$ cat src/rtl/reg_alu_sequencer.sv
// rtl/reg_alu_sequencer.sv - multi-cycle register-register execute stage
// Reads B through the register file's shared read port and A from the R0 tap, then writes the result back to rd.
module reg_alu_sequencer #(
  parameter int WIDTH = 16,
  parameter int SELW  = 3
) (
  input  logic             clk,
  input  logic             rst,
  input  logic             start,
  input  logic [2:0]       opcode,
  input  logic [SELW-1:0]  rd,
  input  logic [SELW-1:0]  rs,
  output logic             busy,
  output logic             done,
  output logic             flag_z,
  output logic             flag_c,
  output logic [SELW-1:0]  rf_sel_out,
  output logic             rf_output_enable,
  input  logic [WIDTH-1:0] rf_data_out,
  input  logic [WIDTH-1:0] rf_regA,
  output logic [SELW-1:0]  rf_sel_in,
  output logic [WIDTH-1:0] rf_data_in,
  output logic             rf_write_enable
);

  typedef enum logic [1:0] {IDLE, READ, EXEC, WRITE} state_t;

  localparam logic [2:0] OP_ADD = 3'd0;
  localparam logic [2:0] OP_SUB = 3'd1;
  localparam logic [2:0] OP_AND = 3'd2;
  localparam logic [2:0] OP_OR  = 3'd3;
  localparam logic [2:0] OP_XOR = 3'd4;
  localparam logic [2:0] OP_MOV = 3'd5;
  localparam logic [2:0] OP_SHL = 3'd6;
  localparam logic [2:0] OP_CMP = 3'd7;

  state_t           state;
  logic [2:0]       op_q;
  logic [SELW-1:0]  rd_q;
  logic [SELW-1:0]  rs_q;
  logic [WIDTH-1:0] b_q;
  logic [WIDTH-1:0] result_q;

  logic [WIDTH:0]   alu_wide;
  logic [WIDTH-1:0] alu_res;
  logic             alu_c;

  // Strobes come straight from the state register so an async reset drops them at once.
  assign rf_output_enable = (state == READ);
  assign rf_write_enable  = (state == WRITE);
  assign rf_sel_out       = rs_q;
  assign rf_sel_in        = rd_q;
  assign rf_data_in       = result_q;

  always_comb begin
    alu_wide = '0;
    alu_res  = '0;
    alu_c    = 1'b0;
    case (op_q)
      OP_ADD: begin
        alu_wide = {1'b0, rf_regA} + {1'b0, b_q};
        alu_res  = alu_wide[WIDTH-1:0];
        alu_c    = alu_wide[WIDTH];
      end
      OP_SUB, OP_CMP: begin
        // Top bit of the widened difference is the unsigned borrow.
        alu_wide = {1'b0, rf_regA} - {1'b0, b_q};
        alu_res  = alu_wide[WIDTH-1:0];
        alu_c    = alu_wide[WIDTH];
      end
      OP_AND: alu_res = rf_regA & b_q;
      OP_OR:  alu_res = rf_regA | b_q;
      OP_XOR: alu_res = rf_regA ^ b_q;
      OP_MOV: alu_res = b_q;
      OP_SHL: begin
        alu_res = {rf_regA[WIDTH-2:0], 1'b0};
        alu_c   = rf_regA[WIDTH-1];
      end
      default: alu_res = '0;
    endcase
  end

  always_ff @(posedge clk or posedge rst) begin
    if (rst) begin
      state    <= IDLE;
      busy     <= 1'b0;
      done     <= 1'b0;
      flag_z   <= 1'b0;
      flag_c   <= 1'b0;
      op_q     <= '0;
      rd_q     <= '0;
      rs_q     <= '0;
      b_q      <= '0;
      result_q <= '0;
    end else begin
      done <= 1'b0;
      case (state)
        IDLE: begin
          if (start) begin
            op_q  <= opcode;
            rd_q  <= rd;
            rs_q  <= rs;
            busy  <= 1'b1;
            state <= READ;
          end
        end
        READ: begin
          b_q   <= rf_data_out;
          state <= EXEC;
        end
        EXEC: begin
          result_q <= alu_res;
          flag_z   <= (alu_res == '0);
          flag_c   <= alu_c;
          if (op_q == OP_CMP) begin
            busy  <= 1'b0;
            done  <= 1'b1;
            state <= IDLE;
          end else begin
            state <= WRITE;
          end
        end
        WRITE: begin
          busy  <= 1'b0;
          done  <= 1'b1;
          state <= IDLE;
        end
        default: state <= IDLE;
      endcase
    end
  end

endmodule

$ cat config.mk
export PLATFORM = asap7
export DESIGN_NAME = reg_alu_sequencer
export DESIGN_NICKNAME = d
export VERILOG_FILES = /design/src/rtl/reg_alu_sequencer.sv
export SDC_FILE = /design/constraint.sdc
export NUM_CORES = 1
export LEC_CHECK = 0
export BUFFER_PORTS_ARGS = -buffer_cell BUFx4_ASAP7_75t_R
export CAP_MARGIN = 10
export CORE_ASPECT_RATIO = 1.5
export CORE_MARGIN = 1
export CORE_UTILIZATION = 54
export CORNER = BC
export DETAILED_ROUTE_END_ITERATION = 8
export GPL_ROUTABILITY_DRIVEN = 0
export GPL_TIMING_DRIVEN = 0
export PLACE_DENSITY = 0.84
export SKIP_CTS_REPAIR_TIMING = 1
export SKIP_LAST_GASP = 1
export SLEW_MARGIN = 20
export SYNTH_ARGS = -nofsm -noshare
export SYNTH_HDL_FRONTEND = slang
export SYNTH_SLANG_ARGS = --single-unit
$ cat constraint.sdc
# times in ps, capacitances in fF
create_clock -name clk -period 300 [get_ports clk]
set_input_delay 15 -clock clk [delete_from_list [all_inputs] [get_ports clk]]
set_output_delay 15 -clock clk [all_outputs]
set_load 2 [all_outputs]
==> results of run 1 <==
worst paths after layout:
path                       depth (start not counted)       to  startpoint
hold reg to reg                                    1   flag_c      flag_c
hold / removal                                     2  b_q[13]         rst
max in group asynchronous                          2  op_q[0]         rst
setup / recovery                                  12   flag_z      b_q[0]
setup reg to reg                                  12   flag_z      b_q[0]
min in group clk                                   4  op_q[2]   opcode[2]
power groups by stage:
| stage | combinational (W) | sequential [W] | clock (W) |
|---|---|---|---|
| 3_3_place_gp | 0.00233 | 0.000521 | 0 |
| 3_5_place_dp | 0.00236 | 0.000522 | 0 |
| 2_1_floorplan | 0.00202 | 0.000510 | 0 |
| 6_report | 0.00244 | 0.000512 | 0.000131 |
| 4_1_cts | 0.00237 | 0.000514 | 0.000132 |
| 5_1_grt | 0.00251 | 0.000519 | 0.000138 |
through the flow:
step	instance area (um^2)	std cells	setup WS [ps]	setup TNS, ps	total power, W
3_5_place_dp	87.2	827	-22.2	-24.7	0.00289
3_3_place_gp	87.2	827	-20.0	-20.0	0.00286
6_report	91.6	883	-18.3	-18.3	0.00308
2_1_floorplan	77.7	658	-5.53	-5.53	0.00253
4_1_cts	87.9	835	-27.1	-34.9	0.00301
5_1_grt	91.6	883	-23.2	-23.2	0.00317
state kept, by name, summed over array words and instances (netlist names):
| register | cells |
|---|---|
| op_q | 3 |
| done | 1 |
| flag_c | 1 |
| flag_z | 1 |
| busy | 1 |
| rf_sel_out | 3 |
| rf_sel_in | 3 |
| state | 2 |
| b_q | 16 |
| rf_data_in | 16 |
cells by family after synthesis:
| logic type | Yosys count | share of synthesized area |
|---|---|---|
| compound gates | 217 | 0.333 |
| simple gates | 171 | 0.208 |
| buf+inv | 109 | 0.0898 |
| flops | 47 | 0.236 |
| xor+xnor | 36 | 0.0765 |
| fa+ha+maj | 31 | 0.0557 |
| other cells | 1 | 0.000578 |
layout make-up:
type,count,share of cell area
tie cells,47,0.0224
inverters,63,0.0310
repair buffers,111,0.109
flip-flops and latches,47,0.194
well taps,106,0.0337
multi-input cells,455,0.557
clock inverters,3,0.00255
plain buffers,46,0.0436
clock buffers,5,0.00557
cell usage after synthesis (all sizes together) (6+ instances only):
master / instances / area, um^2
AND2: 39 / 3.53
AND3: 24 / 2.10
AND4: 8 / 0.816
AO21: 63 / 5.53
AO22: 15 / 1.98
AO221: 10 / 1.46
AO32: 10 / 1.18
AOI21: 11 / 1.28
AOI211: 7 / 1.22
AOI22: 8 / 1.17
BUF: 46 / 3.99
DFFASRHQN: 47 / 17.8
INV: 63 / 2.80
MAJ: 29 / 3.81
NAND2: 48 / 4.20
NOR2: 12 / 1.05
OA21: 44 / 4.49
OA211: 25 / 2.92
OAI21: 9 / 1.05
OR2: 18 / 1.57
OR3: 10 / 0.875
OR4: 6 / 0.612
XNOR2: 27 / 4.34
XOR2: 9 / 1.44
routing by layer:
layer  track usage  up-vias
M1               -     2442
M2           0.219     3490
M3           0.255      522
M4          0.0288       67
M5          0.0358        0
M6               0        0
M7               0        -
==> results.ini, run 1 <==
[outcome]
status=finished, violations left
violations=setup timing

[grt]
grt_pass1_vias=5862
track_usage=0.112
grt.overflow.total=0
grt_max_degree=48
grt_first_pass_wirelength_mm=2.79

[synthesis]
seq_area_frac_synth=0.236
syn_area_um2=75.6
avgSynthCellArea_um2=0.124
yosys_warnings=1
synth.ff_latch_count=47
synthDistinctLibCells=48
synthArstFlopShare=1.00
syn-instance-count=612
ys.flop_type=DFFASRHQNx1

[power]
irDropWorstVdd_mv=9.40
p_int_w=0.00171
clock_power_share=0.043
swShare=0.445
comb_power_share=0.792
power.share.sequential=0.166
power_density_nw_per_um2=33700
leakage_nw=54.3
p_switching_w=0.00137

[timing]
hold_viol=0
setup_slack_ps=-18.3
clock.fmax_mhz=3140
timing.slew.headroom=0.524
tightest_slew_ps=152
min_period_ps=318
setup_viol=1
grt_setup_unrepaired=yes
clock_skew_ps=3.72
fin_crit_sh=1.06
fin_hold_ws_ps=5.00
slew_violations=0

[final_layout]
multi_input_area_um2=51.1
num-fill-cells=736
fin_util=0.666
seq_area_um2=17.8
area_growth_pct=21.2
final_common_cell=BUFx2
antenna_cells=0
fin_nets=822
drive_gt1_frac=0.484
final_cell_mix=BUFx2, BUFx4, AO21x1

[floorplan]
die_w_um=11.7
design.die.area_um2=192
die_h_um=16.5
num_rows=53
start_util=0.550
core_area_um2=138
num_io_pins=72

[clock_tree]
cts_tree=built
path_clk_slew_ps=23
clock_latency_ps=46
h-tree-depth=2
cts_buffers=5
clk_path_buf_depth=2
clock-sinks=47
clockRootBuffer=BUFx4

[worst_setup_path]
crit_chain=INVx1, AND2x2, FAx1, INVx1, MAJx2, MAJx2, NAND3x1, AND4x1, AND5x1, AND5x2, AND5x1, AO32x2
cp_num_buf_inv=2
critical_path.top_delay_family=simple AND/OR/NAND/NOR gates
reg2reg_setup_slack_ps=-18
path_class=reg -> reg
end_kind=flop
cp_max_fo=3
critical_path.startpoint_type=flop
critical-path-max-stage-delay_ps=45
arrival_ps=350
cp.required_ps=332
cp_slowest_cell=DFFASRHQNx1

[placed_design]
hpwlAfterDp_mm=1.44
port_buffers=63

[job]
maxCapViolations=0

[route]
wl_per_cell_um=2.08
wl_m2_um=555
drc=0
ant_nets=0
drt-total-wl_mm=1.84
vias=6521
wl_m3_mm=1.02
route.m4.wl_um=200
firstDrtPassIters=4
top_layer_used=M5
via_per_inst=7.39
drt-initial-drc-count=170

[min_path]
hold_class=in -> async

Power figures use the tool's default switching activity.
==> run 2, diff against run 1 <==
--- a/config.mk
+++ b/config.mk
@@ -7,9 +7,11 @@
 export LEC_CHECK = 0
 export BUFFER_PORTS_ARGS = -buffer_cell BUFx4_ASAP7_75t_R
 export CAP_MARGIN = 10
+export CELL_PAD_IN_SITES_DETAIL_PLACEMENT = 1
+export CELL_PAD_IN_SITES_GLOBAL_PLACEMENT = 1
 export CORE_ASPECT_RATIO = 1.5
 export CORE_MARGIN = 1
-export CORE_UTILIZATION = 54
+export CORE_UTILIZATION = 42
 export CORNER = BC
 export DETAILED_ROUTE_END_ITERATION = 8
 export GPL_ROUTABILITY_DRIVEN = 0
==> results.ini, run 2 (synthesized netlist as in run 1, its figures left out) <==
[outcome]
status=finished, violations left
violations=setup timing

[worst_setup_path]
cp.required_ps=332
critical_path.startpoint_type=flop
cp_max_fo=5
critical-path-max-stage-delay_ps=46
crit_chain=INVx1, AND2x2, FAx1, INVx1, MAJx2, AO221x2, AND3x1, OR4x1, AND2x2, OA211x2, AND5x1, AO32x2
path_class=reg -> reg
end_kind=flop
r2r-end=flag_z
arrival_ps=346
r2r_start=b_q[0]
cp_slowest_cell=DFFASRHQNx1
reg2regPathDepth=12
reg2reg_setup_slack_ps=-14

[power]
leakage_nw=54.1
power_w=0.00310
power_density_nw_per_um2=33700
irDropWorstVdd_mv=10.6

[timing]
clock.fmax_mhz=3180
slew_violations=0
setup_slack_ps=-14.2
tightest_slew_ps=153
grt_setup_unrepaired=yes
timing.slew.headroom=0.521
hold_viol=0
fin_crit_sh=1.05
setup_viol=1
clock_skew_ps=3.36
min_period_ps=314

[route]
firstDrtPassIters=4
via_per_inst=7.06
drt-initial-drc-count=119
drc=0
vias=6322
drt-total-wl_mm=2.03
ant_nets=0
wl_per_cell_um=2.26

[placed_design]
port_buffers=63
hpwlAfterDp_mm=1.62

[final_layout]
num-fill-cells=1290
drive_gt1_frac=0.482
seq_area_um2=17.8
final_common_cell=BUFx2
antenna_cells=0
multi_input_area_um2=51.0
fin_nets=821
final_cell_mix=BUFx2, BUFx4, AO21x1
fin_util=0.520
area_growth_pct=21.6

[clock_tree]
cts_tree=built
h-tree-depth=2
path_clk_slew_ps=23
clk_path_buf_depth=2
clock-sinks=47
clockRootBuffer=BUFx4
cts_buffers=5
clock_latency_ps=45

[grt]
track_usage=0.0992
grt_max_degree=48
grt_first_pass_wirelength_mm=3.08
grt.overflow.total=0
grt_pass1_vias=5974

[floorplan]
start_util=0.428
design.die.area_um2=239
core_area_um2=177
num_io_pins=72
num_rows=60
die_h_um=18.4
die_w_um=13.0

[min_path]
hold_class=in -> async

[job]
maxCapViolations=0

[run 2: changes by cell type in the layout (fill, tap and decap cells not counted)]
cell,before,now
AND3x2,1,0
AND3x1,23,24
BUFx3,20,19
INVx3,2,3
INVx4,2,1
[run 2: metal layers]
metal	vias to the layer above	routed length (um)	global-route usage
M7	-	0	0
M6	0	0	0
M5	0	39	0.0166
M4	37	147	0.0196
M3	309	1160	0.234
M2	3536	680	0.204
M1	2440	-	-
[run 2: area by class of cell]
cell class / instances / area share
Clock buffer: 5 / 0.00555
Timing Repair Buffer: 110 / 0.108
Multi-Input combinational cell: 455 / 0.555
Clock inverter: 3 / 0.00254
Sequential cell: 47 / 0.194
Inverter: 63 / 0.0308
Tap cell: 120 / 0.0381
Buffer: 46 / 0.0435
Tie cell: 47 / 0.0224
[run 2: how the worst max path moves through the flow]
| stage | startpoint | end | slack (ps) |
|---|---|---|---|
| global route | b_q[0] | flag_z | -20 |
| CTS | b_q[0] | flag_z | -33 |
| floorplan | b_q[0] | flag_z | -6 |
| global placement | b_q[1] | flag_z | -22 |
| detailed placement | b_q[0] | flag_z | -27 |
| finish | b_q[0] | flag_z | -14 |
[run 2: worst max-delay path, delay by kind of cell (launching register included)]
family | cells | cell delay (ps)
simple gates | 5 | 118
compound gates | 3 | 70
flops | 1 | 46
fa+ha+maj | 2 | 40
buf+inv | 2 | 23
[run 2: stage by stage]
| step | instance area, um^2 | TNS [ps] | setup slack [ps] | cells | hold slack, ps |
|---|---|---|---|---|---|
| after floorplan | 77.7 | -5.53 | -5.53 | 658 | 19.9 |
| after CTS | 88.3 | -45.7 | -32.8 | 849 | -13.9 |
| after global placement | 87.6 | -22.4 | -22.4 | 841 | 36.8 |
| final | 91.9 | -14.2 | -14.2 | 896 | 3.52 |
| after detailed placement | 87.6 | -33.6 | -27.1 | 841 | 36.9 |
| after global routing | 91.9 | -20.7 | -20.5 | 896 | 5.86 |
[run 2: where the power goes]
group          internal, W  switching [W]  total, W
sequential        0.000423      0.0000891  0.000512
clock            0.0000461      0.0000865  0.000133
combinational      0.00124        0.00121   0.00246
total              0.00171        0.00139   0.00310
==> run 3, diff against run 2 <==
--- a/config.mk
+++ b/config.mk
@@ -9,7 +9,6 @@
 export CAP_MARGIN = 10
 export CELL_PAD_IN_SITES_DETAIL_PLACEMENT = 1
 export CELL_PAD_IN_SITES_GLOBAL_PLACEMENT = 1
-export CORE_ASPECT_RATIO = 1.5
 export CORE_MARGIN = 1
 export CORE_UTILIZATION = 42
 export CORNER = BC
==> results.ini, run 3 (synthesized netlist as in run 1, its figures left out) <==
[outcome]
status=finished, violations left
violations=setup timing

[clock_tree]
cts_buffers=5
clock-sinks=47
clockRootBuffer=BUFx4
clock_latency_ps=46
cts_tree=built
h-tree-depth=2
path_clk_slew_ps=24
clk_path_buf_depth=2

[final_layout]
final_common_cell=BUFx2
fin_area_um2=92.0
fin_util=0.519
antenna_cells=0
area_growth_pct=21.7
drive_gt1_frac=0.486
num-fill-cells=1306
fin_nets=825
final_cell_mix=BUFx2, BUFx4, AO21x1

[worst_setup_path]
cp.required_ps=333
critical_path.startpoint_type=flop
setup.worst_path.start=b_q[0]
cp_num_buf_inv=1
crit_chain=BUFx3, NOR2x2, FAx1, AO21x1, AO22x2, MAJx2, AO221x1, XNOR2x2, OA211x2, AND5x2, AND5x1, AO32x2
critical_path.top_delay_family=compound AO/OA/AOI/OAI gates
cp_slowest_cell=DFFASRHQNx1
r2r_start=b_q[0]
cp_max_fo=3
end_kind=flop
arrival_ps=355
path_class=reg -> reg
critical-path-max-stage-delay_ps=48

[timing]
setup_slack_ps=-22.1
min_period_ps=322
timing.slew.headroom=0.464
fin_hold_ws_ps=1.95
grt_setup_unrepaired=yes
hold_viol=0
setup_viol=1
slew_violations=0
clock.fmax_mhz=3100
fin_crit_sh=1.07
tightest_slew_ps=172
clock_skew_ps=3.61

[route]
wl_m3_mm=1.10
via_per_inst=7.51
route.m4.wl_um=186
drc=0
drt-initial-drc-count=268
wl_per_cell_um=2.45
wl_m2_um=809
ant_nets=0
vias=6596
firstDrtPassIters=4
drt-total-wl_mm=2.15

[floorplan]
die_w_um=15.4
design.die.area_um2=238
num_io_pins=72
core_area_um2=177
die_h_um=15.4
start_util=0.427
num_rows=49

[grt]
grt_max_degree=48
track_usage=0.105
grt_first_pass_wirelength_mm=3.23
grt_pass1_vias=6003
grt.overflow.total=0

[job]
maxCapViolations=0

[power]
power_density_nw_per_um2=34500
irDropWorstVdd_mv=6.67
leakage_nw=54.8
power_w=0.00318

[placed_design]
port_buffers=63
hpwlAfterDp_mm=1.61
place_area_um2=87.0

[min_path]
hold_class=in -> async

-- run 3: final cells by class --
| type | instances | area (um^2) | area share |
|---|---|---|---|
| Tie cell | 47 | 2.06 | 0.0223 |
| Multi-Input combinational cell | 455 | 51.2 | 0.557 |
| Buffer | 46 | 4.05 | 0.0441 |
| Clock inverter | 2 | 0.190 | 0.00206 |
| Timing Repair Buffer | 114 | 10.3 | 0.112 |
| Sequential cell | 47 | 17.8 | 0.194 |
| Inverter | 63 | 2.83 | 0.0307 |
| Clock buffer | 6 | 0.685 | 0.00745 |
| Tap cell | 98 | 2.86 | 0.0311 |
-- run 3: final timing paths --
kind | endpoint | slack (ps) | depth (start not counted)
hold / removal | rf_sel_in[2] | 2 | 2
hold reg to reg | busy | 39 | 1
min in group clk | op_q[1] | 8 | 4
max in group asynchronous | b_q[9] | 256 | 2
setup reg to reg | flag_z | -22 | 12
setup / recovery | flag_z | -22 | 12
-- run 3: routing by layer --
metal	vias up	GRT usage	share of wire
M7	-	0	0
M6	0	0	0
M5	0	0.0222	0.025
M4	40	0.0215	0.087
M3	406	0.219	0.51
M2	3702	0.245	0.38
M1	2448	-	-
-- run 3: metrics by stage --
step | TNS (ps) | instances | setup WS [ps]
final | -22.1 | 878 | -22.1
after global routing | -25.3 | 878 | -24.7
after CTS | -52.7 | 827 | -36.2
after detailed placement | -36.6 | 819 | -31.0
after global placement | -26.5 | 819 | -26.0
after floorplan | -5.53 | 658 | -5.53
-- run 3: report_power, final --
group	switching [W]	leakage (nW)	total, W	internal [W]
sequential	0.0000883	5.70	0.000512	0.000423
clock	0.0000929	0.680	0.000153	0.0000604
combinational	0.00125	48.4	0.00251	0.00126
total	0.00143	54.8	0.00318	0.00174
